$ cat src/rtl/cc_frame_receive.sv
// cc_frame_receive: 8N1 deserializer that packs bytes into 32-bit frame-RAM writes and flags frame completion or corruption
module cc_frame_receive #(
  parameter int CLK_DIV     = 16,
  parameter int SOUND_WORDS = 500,
  parameter int PARAM_WORDS = 12,
  parameter int GAP_BITS    = 20
) (
  input  logic        clock,
  input  logic        reset,
  input  logic        rx,
  output logic        wr_en,
  output logic [9:0]  wr_addr,
  output logic [31:0] wr_data,
  output logic        wr_param,
  output logic        frame_done,
  output logic        frame_err,
  output logic [3:0]  frame_cnt,
  output logic        busy
);
  localparam int TW      = SOUND_WORDS + PARAM_WORDS;
  localparam int GAP_LIM = GAP_BITS * CLK_DIV;
  localparam int CW      = $clog2(CLK_DIV);
  localparam int GW      = $clog2(GAP_LIM + 1);
  typedef enum logic [1:0] {IDLE, START, DATA, STOP} state_t;
  state_t state, next;
  logic rx_m, rxs;
  logic [CW-1:0] cnt;
  logic [2:0] bit_idx;
  logic [7:0] shreg;
  logic [31:0] word;
  logic [1:0] lane;
  logic [9:0] words;
  logic bad, got;
  logic [GW-1:0] gap;
  logic half_tick, bit_tick, byte_ok, stop_bad, boundary, good;
  // two-flop synchronizer; idle-high line so reset value is 1
  always_ff @(posedge clock)
    if (reset) {rx_m, rxs} <= 2'b11;
    else {rx_m, rxs} <= {rx, rx_m};
  // bit-level FSM state register
  always_ff @(posedge clock)
    if (reset) state <= IDLE;
    else state <= next;
  // sample strobes, frame boundary detection and next-state decode
  always_comb begin
    half_tick = state == START && cnt == CW'(CLK_DIV / 2 - 1);
    bit_tick  = (state == DATA || state == STOP) && cnt == CW'(CLK_DIV - 1);
    byte_ok   = state == STOP && bit_tick && rxs;
    stop_bad  = state == STOP && bit_tick && !rxs;
    boundary  = state == IDLE && rxs && gap == GW'(GAP_LIM - 1);
    good      = words == 10'(TW) && lane == 2'd0 && !bad;
    next      = state;
    case (state)
      IDLE:    next = rxs ? IDLE : START;
      START:   if (half_tick) next = rxs ? IDLE : DATA;
      DATA:    if (bit_tick && bit_idx == 3'd7) next = STOP;
      default: if (bit_tick) next = IDLE;
    endcase
  end
  // bit timing, data shift register and idle-gap counter
  always_ff @(posedge clock)
    if (reset) begin
      cnt     <= '0;
      bit_idx <= '0;
      shreg   <= '0;
      gap     <= '0;
    end else begin
      cnt     <= (state == IDLE || next != state || bit_tick) ? '0 : cnt + CW'(1);
      bit_idx <= state == DATA ? bit_idx + 3'(bit_tick) : '0;
      shreg   <= (state == DATA && bit_tick) ? {rxs, shreg[7:1]} : shreg;
      gap     <= state != IDLE ? '0 : (rxs && gap != GW'(GAP_LIM)) ? gap + GW'(1) : gap;
    end
  // word assembly, RAM write strobe and frame-level bookkeeping
  always_ff @(posedge clock)
    if (reset) begin
      wr_en      <= 1'b0;
      wr_addr    <= '0;
      wr_data    <= '0;
      wr_param   <= 1'b0;
      frame_done <= 1'b0;
      frame_err  <= 1'b0;
      frame_cnt  <= '0;
      busy       <= 1'b0;
      word       <= '0;
      lane       <= '0;
      words      <= '0;
      bad        <= 1'b0;
      got        <= 1'b0;
    end else begin
      wr_en      <= 1'b0;
      frame_done <= 1'b0;
      frame_err  <= 1'b0;
      if (state == IDLE && !rxs) busy <= 1'b1;
      if (stop_bad) bad <= 1'b1;
      if (byte_ok) begin
        got <= 1'b1;
        if (words == 10'(TW)) bad <= 1'b1;
        else begin
          word <= {shreg, word[31:8]};
          lane <= lane + 2'd1;
          if (lane == 2'd3) begin
            wr_en    <= 1'b1;
            wr_addr  <= words;
            wr_data  <= {shreg, word[31:8]};
            wr_param <= words >= 10'(SOUND_WORDS);
            words    <= words + 10'd1;
          end
        end
      end
      if (boundary) begin
        frame_done <= good;
        frame_err  <= !good && (got || bad);
        frame_cnt  <= frame_cnt + 4'(good);
        words      <= '0;
        lane       <= '0;
        bad        <= 1'b0;
        got        <= 1'b0;
        busy       <= 1'b0;
      end
    end
endmodule

$ cat config.mk
export PLATFORM = asap7
export DESIGN_NAME = cc_frame_receive
export DESIGN_NICKNAME = d
export VERILOG_FILES = /design/src/rtl/cc_frame_receive.sv
export SDC_FILE = /design/constraint.sdc
export NUM_CORES = 1
export LEC_CHECK = 0
export BUFFER_PORTS_ARGS = -buffer_cell BUFx2_ASAP7_75t_R
export CAP_MARGIN = 30
export CORE_MARGIN = 1
export CORE_UTILIZATION = 42
export CORNER = TC
export DETAILED_ROUTE_END_ITERATION = 8
export PLACE_DENSITY = 0.7
export SLEW_MARGIN = 15
export SYNTH_ARGS = -nofsm -noshare
export SYNTH_HDL_FRONTEND = slang
export SYNTH_SLANG_ARGS = --single-unit
$ cat constraint.sdc
# times in ps, capacitances in fF
create_clock -name clock -period 890 [get_ports clock]
set_input_delay 89 -clock clock [delete_from_list [all_inputs] [get_ports clock]]
set_output_delay 89 -clock clock [all_outputs]
set_load 2 [all_outputs]
Word level (Yosys, flattened, before mapping):

Index checks and enable logic that the tools add are counted.

* output and inout bits: 51
* RAM bits: 0
* latch bits: 0
* bits in registers: 125
* memory bits (read-only): 0
* memories: 0

* bitwise logic cells: 4
* div/mod/pow operators: 0
* $lt $le $gt $ge: 1
* add/sub/neg operators: 6
* shift operators: 0
* muxes and demuxes: 10
* reduce and logical (&&, ||, !) cells: 32
* $mul: 0
* equality and inequality tests: 11

Operators with widths (number)
* $logic_and 1x1->1: 14
* $add 10x1->10 const B: 1
* $eq 10x10->1 const B: 1
* $ge 10x9->1 const B: 1
* $reduce_or 2->1: 5
* $add 9x1->9 const B: 1
* $eq 9x9->1 const B: 1
* $ne 9x9->1 const B: 1
* $mux 2: 4
* $eq 2x2->1 const B: 3
* $pmux 2 s3: 1
* $mux 1: 5
* $add 4x1->4: 1
* $add 4x1->4 const B: 1
* $eq 4x3->1 const B: 1
* $eq 4x4->1 const B: 1
* $logic_not 2->1: 2
* $logic_or 1x1->1: 4
* $not 1->1: 4
* $add 3x1->3: 1
* $eq 3x3->1 const B: 1
* $logic_not 1->1: 3
* $reduce_and 3->1: 1
* $reduce_or 3->1: 1
* 5 further kinds: 5

Logic depth before layout (Yosys ltp):

Gate-level depths: netlist of run 1.

* depth in word-level cells: 10
* depth in mapped cells: 8
* mapped depth without buffers: 5

Worst setup path after synthesis of run 1:

Ideal clock, no wire load.

* path kind: register -> register
* start: reg words[0]
* end: reg words[8]
* arrival: 276.4 ps
* stages on the path, launching flop included: 6
* required time: 872.7 ps
* slack: 596.3 ps
* cells stage by stage: DFFHQNx1 OR5x1 OR4x1 OR4x1 XOR2x2 AND2x2

* word-level cells in the longest chain between the ends: 3

Ends and longest elaborated chain
* start: declaration: line 32 `logic [9:0] words;`
* start signal: assignment: line 106 `words <= words + 10'd1;`
* branches (longest 3 deep; another with $add 10x1->10)

Parallel ways; which one is timed is not known.
A chain may end at the register's enable or synchronous reset.

Worst setup path after layout of run 1:

* start: reg state[0]
* end: reg wr_data[28]

* word-level cells in the longest chain between the ends: 6

Ends and longest elaborated chain
* start: declaration: line 25 `state_t state, next;`
* start signal: assignment: line 43 `else state <= next;`
* $eq 2x2->1, on equally long branches: line 47, 48
* $logic_or 1x1->1: line 47 `bit_tick = (state == DATA || state == STOP) && cnt == CW'(CLK_DIV - 1);`
* $logic_and 1x1->1: line 47
* $logic_and 1x1->1 * (2 in a row): line 48 `byte_ok = state == STOP && bit_tick && rxs;`
* $reduce_and 3->1 (no line) *
* end signal: assignment: line 104 `wr_data <= {shreg, word[31:8]};`
* end: declaration: line 13 `output logic [31:0] wr_data,`

Mark *: on every way between the ends. The rest lies on a longest branch, timed or not.

==> impl_metrics.py, run 1 <==
metrics = {
    "finish": {
        "diodes": 0,
        "fillers": 803,
        "final_nets": 580,
        "multi_input_area_sq_um": 30.6,
        "ff_latch_area_sq_um": 34.1,
        "syn2layout_area_growth_pct": 13.3,
        "finish.instance_area_sq_um": 81.5,
        "final_layout_size_suffix_gt1_frac": 0.342,
    },
    "synthesis": {
        "synth_top_cell_by_area": "DFFHQNx1",
        "synth_most_common_cell": "DFFHQNx1",
        "syn_area_sq_um": 72.0,
        "netlist_instances": 538,
        "synth_top_area_share": 0.474,
        "seq_area_frac_synth": 0.474,
        "synth_cell_types": 31,
        "synth_seq_cells": 117,
        "async_flop_share": 0,
        "yosysWarnings": 1,
        "ys.flop_type": "DFFHQNx1",
        "syn_area_per_cell_sq_um": 0.134,
        "synthTopCellsByCount": "DFFHQNx1, INVx1, OA211x2",
        "ys_top_cells_by_area": "DFFHQNx1, OA211x2, NAND2x1, INVx1, AND3x1",
        "synth_nets": 541,
    },
    "sta": {
        "finalHoldViolCount": 0,
        "fin_skew_ps": 4.98,
        "fmax_ghz": 2.17,
        "setup_viol": 0,
        "max_slew_margin": 0.114,
        "fin_crit_ps": 461,
        "tightest_slew_ps": 283,
        "slew_viol_final": 0,
        "timing.hold.ws_ps": 29.2,
        "rsz0062_at_grt": "false",
        "fin_setup_tns_ps": 0,
        "min_period_over_period": 0.518,
    },
    "flow_run": {
        "drv_cap": 0,
    },
    "hold_path": {
        "holdCritStartpoint": "rx",
        "holdPathStages": 2,
        "hold_class": "in2reg",
    },
    "die": {
        "io_pins": 54,
        "core_sq_um": 169,
        "start_util": 0.427,
        "die_w_microns": 15.1,
        "die_area_sq_um": 228,
        "rows": 48,
        "die_y_microns": 15.1,
    },
    "global_routing": {
        "grt_pass1_vias": 4202,
        "grt_max_degree": 87,
        "grt_overflow": 0,
        "grt_pass1_wl_microns": 1870,
        "grt_usage": 0.0629,
    },
    "detailed_routing": {
        "wirelength_microns": 1120,
        "firstDrtPassIters": 4,
        "drc": 0,
        "ant_nets": 0,
        "via_count": 4479,
        "wl_per_cell_microns": 1.64,
        "vias_per_cell": 6.53,
        "drt_iter0_drc": 153,
    },
    "clock_tree": {
        "h-tree-depth": 4,
        "clock_path_buffers": 2,
        "cts_hold_buf": 0,
        "cts_buffers": 17,
        "cts_sinks": 117,
        "clkSlewWorstSetupHoldPaths_ps": 15,
        "cts_setup_buffers": 0,
        "cts_resized": 0,
        "tritoncts": "built",
        "cts_root_buf": "BUFx4",
        "clk_latency_ps": 82,
    },
    "setup_path": {
        "path_max_fanout": 64,
        "path_cells": "OR4x1 -> OR3x1 -> AOI21x1 -> BUFx3 -> OA211x2",
        "path_buf_inv": 1,
        "worstSetupPathType": "reg2reg",
        "reg2regPathDepth": 5,
        "r2r-start": "state[0]",
        "required_ps": 957,
        "startpoint": "state[0]",
        "slowest_delay_ps": 92,
        "cp.arrival_ps": 528,
        "endpoint_kind": "flop",
        "critPathTopFamily": "compound AO/OA/AOI/OAI gates",
        "slowest_stage": "BUFx3",
        "crit_path_start_kind": "flop",
        "cp_num_cells": 5,
    },
    "power_and_ir_drop": {
        "ir_worst_vdd_v": 0.00121,
        "total_power_uw": 362,
        "power_density_nw_per_um2": 4450,
        "power.leakage_nw": 82.9,
    },
    "placed_design": {
        "place_hpwl_microns": 778,
        "gp_congestion": 0.529,
        "placed_cell_area_sq_um": 75.5,
        "port-buffer-count": 53,
    },
    "run_status": {
        "status": "finished clean",
    },
}
-- stage by stage --
stage,instances,setup WS [ps],utilization
6_report,686,429,0.483
5_1_grt,686,414,0.483
4_1_cts,686,440,0.483
3_5_place_dp,654,440,0.448
3_3_place_gp,654,441,0.448
2_1_floorplan,538,596,-
-- registers in the layout, indices dropped and copies added (netlist names), 2 cells and up --
signal and flops:
state 2, words 10, shreg 8, word 24, bit_idx 3, gap 9
frame_cnt 4, wr_addr 10, cnt 4, lane 2, wr_data 32
-- final timing paths --
check / endpoint / slack, ps
setup / recovery: wr_data[28] / 429
setup reg to reg: wr_data[28] / 429
hold reg to reg: rxs / 47
hold / removal: rx_m / 29
-- layout make-up --
type                            count  area share
Sequential cell                   117       0.419
Multi-Input combinational cell    296       0.376
Clock buffer                       26      0.0671
Inverter                           91      0.0490
Timing Repair Buffer               54      0.0485
Tap cell                           96      0.0343
Clock inverter                      6     0.00680
-- layout by cell type (no fill, tap or decap), types with 3 or more instances in the layout --
master and n:
AND2x2 12, AND3x1 22, AND4x1 3, AO21x1 15, AOI21x1 6, BUFx10 18
BUFx2 55, BUFx24 3, DFFHQNx1 117, INVx1 90, INVx3 3, NAND2x1 78
NOR2x1 6, OA211x2 79, OA21x2 4, OAI21x1 11, OR2x2 7, OR3x1 19
OR4x1 10, OR5x1 3, XNOR2x2 4, XOR2x2 5
-- cells by family (layout without fill, tap and decap cells) --
group,count (synthesis),count (layout),share of synthesized area
AO/OA/AOI/OAI,120,120,0.190
XOR/XNOR,10,10,0.0225
buffers and inverters,125,177,0.100
flip-flops,117,117,0.474
AND/OR/NAND/NOR,166,166,0.213
-- per-layer routing --
layer / part of all wire / wire (microns) / global-route usage / vias to the layer above
M3: 0.49 / 550 / 0.123 / 195
M7: 0 / 0 / 0 / -
M2: 0.40 / 449 / 0.135 / 2376
M1: - / - / - / 1866
M5: 0.029 / 32 / 0.0237 / 0
M6: 0 / 0 / 0 / 0
M4: 0.079 / 89 / 0.0254 / 42
-- report_power, final --
part / total, mW / leakage [nW] / internal, mW / switching, mW
sequential: 0.159 / 25.6 / 0.157 / 0.00113
clock: 0.199 / 8.87 / 0.131 / 0.0679
combinational: 0.00486 / 48.4 / 0.00156 / 0.00326
total: 0.362 / 82.9 / 0.290 / 0.0723
Note: power is estimated with default switching activity, not from simulation.
==> inputs of run 2 (changes only) <==
- clock period: 890 -> 470 ps (I/O delays scaled with it)
==> run 2 against run 1 <==
- critical path depth is 1 higher
- first-iteration DRC count is 3.3% lower
- highest routed layer unchanged
- power is 110% higher
- final area is 1.9% higher
- register-to-register slack worse by 300 ps
- flip-flop and latch count stayed put
- sequential share of layout area is 0.80 points lower
- clock skew is 3.0 ps higher
- die area stayed put
- critical path type unchanged
- worst setup slack worse by 300 ps
- largest power group unchanged
==> impl_metrics.py, run 2 (synthesis gave the netlist of run 1 again) <==
metrics = {
    "placed_design": {
        "gp_congestion": 0.528,
        "placed_cells": 657,
        "place_hpwl_microns": 787,
        "post-place-ws_ps": 149,
        "port-buffer-count": 53,
    },
    "finish": {
        "syn2layout_area_growth_pct": 15.5,
        "final_common_cell": "DFFHQNx1",
        "final_cell_mix": "DFFHQNx1, INVx1, OA211x2",
        "top_regs": "wr_data (32), word (24)",
        "final_layout_size_suffix_gt1_frac": 0.349,
        "diodes": 0,
        "regMostFlops": "wr_data",
        "stdcell_count": 692,
        "final_nets": 586,
        "largest_reg_flops": 32,
    },
    "setup_path": {
        "crit_path_start_kind": "flop",
        "endpoint_kind": "flop",
        "slowest_delay_ps": 84,
        "critPathTopFamily": "simple AND/OR/NAND/NOR gates",
        "required_ps": 544,
        "path_cells": "OR3x1 -> OR3x1 -> AOI21x1 -> BUFx6f -> NAND2x1 -> OA211x2",
        "crit_top_cell": "OR3x1",
        "worstSetupPathType": "reg2reg",
        "cp.arrival_ps": 413,
        "path_buf_inv": 1,
        "slowest_stage": "DFFHQNx1",
        "path_max_fanout": 79,
    },
    "clock_tree": {
        "clk_latency_ps": 86,
        "tritoncts": "built",
        "h-tree-depth": 4,
        "clkSlewWorstSetupHoldPaths_ps": 14,
        "cts_sinks": 117,
        "cts_root_buf": "BUFx4",
        "clock_path_buffers": 2,
        "cts_buffers": 17,
    },
    "die": {
        "start_util": 0.427,
        "die_w_microns": 15.1,
        "core_sq_um": 169,
        "rows": 48,
        "die_y_microns": 15.1,
        "io_pins": 54,
        "die_area_sq_um": 228,
    },
    "detailed_routing": {
        "firstDrtPassIters": 4,
        "wirelength_microns": 1170,
        "drc": 0,
        "vias_per_cell": 6.54,
        "drt_iter0_drc": 148,
        "ant_nets": 0,
        "wl_per_cell_microns": 1.69,
        "via_count": 4527,
    },
    "sta": {
        "fin_setup_tns_ps": 0,
        "fin_skew_ps": 8.02,
        "max_slew_margin": 0.461,
        "timing.hold.ws_ps": 8.38,
        "fmax_ghz": 2.95,
        "setup_slack_ps": 131,
        "slew_viol_final": 0,
        "setup_viol": 0,
        "rsz0062_at_grt": "false",
        "finalHoldViolCount": 0,
        "fin_crit_ps": 339,
        "min_period_over_period": 0.721,
        "tightest_slew_ps": 172,
    },
    "hold_path": {
        "hold_class": "in2reg",
    },
    "global_routing": {
        "grt_pass1_vias": 4287,
        "grt_pass1_wl_microns": 1950,
        "grt_overflow": 0,
        "grt_usage": 0.0661,
        "grt_max_degree": 80,
    },
    "flow_run": {
        "drv_cap": 0,
    },
    "power_and_ir_drop": {
        "ir_worst_vdd_v": 0.00278,
        "power_density_nw_per_um2": 8980,
        "total_power_uw": 746,
        "power.leakage_nw": 85.7,
    },
    "run_status": {
        "status": "finished clean",
    },
}
## run 2: changes by cell type in the layout (fill, tap and decap cells not counted)
cell | before | now
BUFx10 | 18 | 21
INVx6 | 2 | 1
BUFx3 | 1 | 2
BUFx24 | 3 | 5
BUFx4f | 2 | 0
INVx3 | 3 | 1
BUFx2 | 55 | 58
BUFx6f | 0 | 2
## run 2: path summary, 6_finish.rpt
| kind | to | from | cells after the start | slack (ps) |
|---|---|---|---|---|
| worst min register to register | rxs | rx_m | 1 | 46 |
| worst max-delay path | wr_data[28] | state[1] | 6 | 131 |
| worst min-delay path | state[0] | reset | 3 | 8 |
| worst max register to register | wr_data[28] | state[1] | 6 | 131 |
## run 2: through the flow
| step | area, sq um | util |
|---|---|---|
| after detailed placement | 75.9 | 0.450 |
| after floorplan | 72.0 | - |
| final | 83.1 | 0.493 |
| after global placement | 75.9 | 0.450 |
| after global routing | 83.1 | 0.493 |
| after CTS | 83.0 | 0.492 |
## run 2: power breakdown
part           internal [mW]  switching (mW)
clock                  0.306           0.130
sequential             0.298         0.00167
combinational        0.00356         0.00684
## run 2: routing by layer
layer  part of all wire  track usage  routed length [microns]  vias to the layer above
M5                0.030       0.0257                       35                        0
M6                    0            0                        0                        0
M3                 0.49        0.126                      570                      178
M2                 0.41        0.145                      481                     2424
M4                0.070       0.0266                       82                       48
M7                    0            0                        0                        -
M1                    -            -                        -                     1877
## run 2: cell type report
type / count / area (sq um)
sequential: 117 / 34.1
fill: 827 / 85.6
clock inverter: 3 / 0.292
timing repair buffer: 60 / 4.55
tap: 96 / 2.80
multi-input combinational: 296 / 30.6
clock buffer: 29 / 6.72
inverter: 91 / 3.99
## run 2: tightest hold or removal path, cell delays in order
cell and delay (ps):
BUFx2 13, BUFx2 29, AOI21x1 13
## run 2: timing repair
| action | CTS | global route |
|---|---|---|
| hold buffers | 2 | 1 |
| resized for setup | 0 | 0 |
| setup endpoints to repair | 0 | 0 |
| endpoints found under the hold margin | 3 | 1 |
| setup buffers | 0 | 0 |
==> inputs of run 3 (changes only) <==
- ABC_AREA: unset -> 1
- PLACE_DENSITY: 0.7 -> 0.72
- clock period: 470 -> 310 ps (I/O delays scaled with it)
==> run 3 against run 2 <==
- sequential power is 51% higher
- clock power grew 32%
- final area grew 9.2%
- hold slack worse by 5.0 ps
- via count is 6.7% higher
- worst setup slack got worse by 120 ps
- combinational power grew to 2.8 times the previous value
- critical endpoint is now wr_data[26]
- final cell count grew 13%
- clock-buffer cell count is 8 lower
- sequential share of layout area is 3.5 points lower
==> impl_metrics.py, run 3 <==
metrics = {
    "finish": {
        "final_nets": 669,
        "final_common_cell": "DFFHQNx1",
        "top_regs": "wr_data (32), word (24)",
        "diodes": 0,
        "largest_reg_flops": 32,
        "fillers": 863,
        "final_cell_mix": "DFFHQNx1, INVx1, AOI21x1",
        "syn2layout_area_growth_pct": 16.7,
        "final_layout_size_suffix_gt1_frac": 0.255,
        "regMostFlops": "wr_data",
    },
    "synthesis": {
        "ys_top_cells_by_area": "DFFHQNx1, AOI21x1, NAND2x1, INVx1, OAI21x1",
        "synth_nets": 597,
        "async_flop_share": 0,
        "syn_area_per_cell_sq_um": 0.131,
        "syn_area_sq_um": 77.7,
        "synth_seq_cells": 117,
        "ys.flop_type": "DFFHQNx1",
        "synth_cell_types": 31,
        "synth_top_area_share": 0.439,
        "synth_top_cell_by_area": "DFFHQNx1",
        "yosysWarnings": 1,
        "seq_area_frac_synth": 0.439,
        "netlist_instances": 594,
        "synthTopCellsByCount": "DFFHQNx1, INVx1, AOI21x1",
        "synth_most_common_cell": "DFFHQNx1",
    },
    "die": {
        "die_area_sq_um": 244,
        "io_pins": 54,
        "die_y_microns": 15.6,
        "start_util": 0.425,
        "rows": 50,
        "core_sq_um": 183,
        "die_w_microns": 15.6,
    },
    "power_and_ir_drop": {
        "power.leakage_nw": 88.3,
        "power_density_nw_per_um2": 11600,
        "ir_worst_vdd_v": 0.00392,
    },
    "global_routing": {
        "grt_pass1_vias": 4769,
        "grt_usage": 0.0669,
        "m3_usage": 0.129,
        "grt_overflow": 0,
        "grt_max_degree": 44,
        "gr-usage-m2": 0.153,
        "grt_pass1_wl_microns": 2150,
        "gr-usage-m4": 0.0259,
        "grt_busiest_layer": "M2",
    },
    "sta": {
        "min_period_over_period": 0.963,
        "fin_skew_ps": 5.32,
        "fin_setup_tns_ps": 0,
        "slew_viol_final": 0,
        "fmax_ghz": 3.35,
        "tightest_slew_ps": 104,
        "finalHoldViolCount": 0,
        "rsz0062_at_grt": "false",
        "max_slew_margin": 0.676,
        "setup_slack_ps": 11.6,
        "setup_viol": 0,
        "fin_crit_ps": 298,
    },
    "detailed_routing": {
        "m3_wirelength_microns": 615,
        "vias_per_cell": 6.20,
        "drt-m2-wl_microns": 546,
        "drt_iter0_drc": 100,
        "via_count": 4830,
        "drc": 0,
        "wl_per_cell_microns": 1.64,
        "firstDrtPassIters": 2,
        "wirelength_microns": 1280,
        "ant_nets": 0,
        "wl_m4_microns": 82,
    },
    "setup_path": {
        "rrSetupSlack_ps": 12,
        "required_ps": 375,
        "endpoint_kind": "flop",
        "crit_path_start_kind": "flop",
        "cp.arrival_ps": 364,
        "path_max_fanout": 19,
        "worstSetupPathType": "reg2reg",
    },
    "clock_tree": {
        "cts_resized": 0,
        "cts_root_buf": "BUFx4",
        "tritoncts": "built",
        "cts_sinks": 117,
        "h-tree-depth": 4,
        "clk_latency_ps": 83,
        "clkSlewWorstSetupHoldPaths_ps": 15,
        "cts_buffers": 17,
        "clock_path_buffers": 2,
    },
    "placed_design": {
        "gp_congestion": 0.540,
        "port-buffer-count": 53,
        "place_hpwl_microns": 926,
        "post-place-ws_ps": 12.6,
    },
    "run_status": {
        "status": "finished clean",
    },
    "flow_run": {
        "drv_cap": 0,
    },
    "hold_path": {
        "hold_class": "in2reg",
    },
}
[run 3: changes by cell type after synthesis, moves of 12 or more]
cell | before | now
OAI21x1 | 11 | 30
OR3x1 | 19 | 7
OA211x2 | 79 | 11
NOR2x1 | 6 | 33
INVx1 | 91 | 105
AOI21x1 | 6 | 78
[run 3: kinds of logic (layout without fill, tap and decap cells)]
group / Yosys count / after routing / synth area share
compound gates: 161 / 161 / 0.234
simple gates: 177 / 177 / 0.214
flops: 117 / 117 / 0.439
buf+inv: 134 / 219 / 0.103
xor+xnor: 5 / 5 / 0.0103
[run 3: worst paths after layout]
path,startpoint,end,depth (start not counted)
setup / recovery,cnt[0],wr_data[26],9
hold / removal,reset,frame_cnt[1],4
setup reg to reg,cnt[0],wr_data[26],9
hold reg to reg,rx_m,rxs,1
[run 3: repair_timing]
action / 4_1_cts / 5_1_grt
hold endpoints to repair: 3 / 0
setup buffers: 0 / 0
hold buffers: 5 / 0
[run 3: cell type report]
| class | count | area [sq um] | area share |
|---|---|---|---|
| clock buffers | 21 | 4.80 | 0.0529 |
| clock inverters | 11 | 1.84 | 0.0202 |
| inverters | 107 | 4.77 | 0.0525 |
| multi-input cells | 343 | 35.6 | 0.393 |
| flip-flops and latches | 117 | 34.1 | 0.376 |
| well taps | 100 | 2.92 | 0.0321 |
| repair buffers | 80 | 6.68 | 0.0736 |
[run 3: per-stage QoR]
step	area, sq um	util	hold slack (ps)	instances	total power, mW
finish	90.8	0.496	3.33	779	1.06
global route	90.8	0.496	1.28	779	1.08
CTS	90.8	0.496	1.85	779	1.06
detailed placement	83.8	0.458	46.5	742	0.496
global placement	83.8	0.458	47.3	742	0.495
floorplan	77.7	-	41.1	594	0.492
[run 3: critical path, cell delays in order (launching register included)]
cell	delay [ps]
DFFHQNx1	65
NOR2x2	20
NAND2x2	14
NOR2x2	14
AND4x2	48
NAND3x2	16
BUFx6f	29
INVx4	35
NAND2x1	18
AOI21x1	14
[run 3: layer usage]
layer	share of wire	up-vias
M1	-	2033
M2	0.43	2581
M3	0.48	177
M4	0.064	39
M5	0.025	0
M6	0	0
M7	0	-
[run 3: where the power goes]
part	leakage (nW)	internal, mW	switching [mW]
Sequential	25.6	0.451	0.00227
Combinational	53.8	0.0101	0.0191
Clock	8.83	0.351	0.223
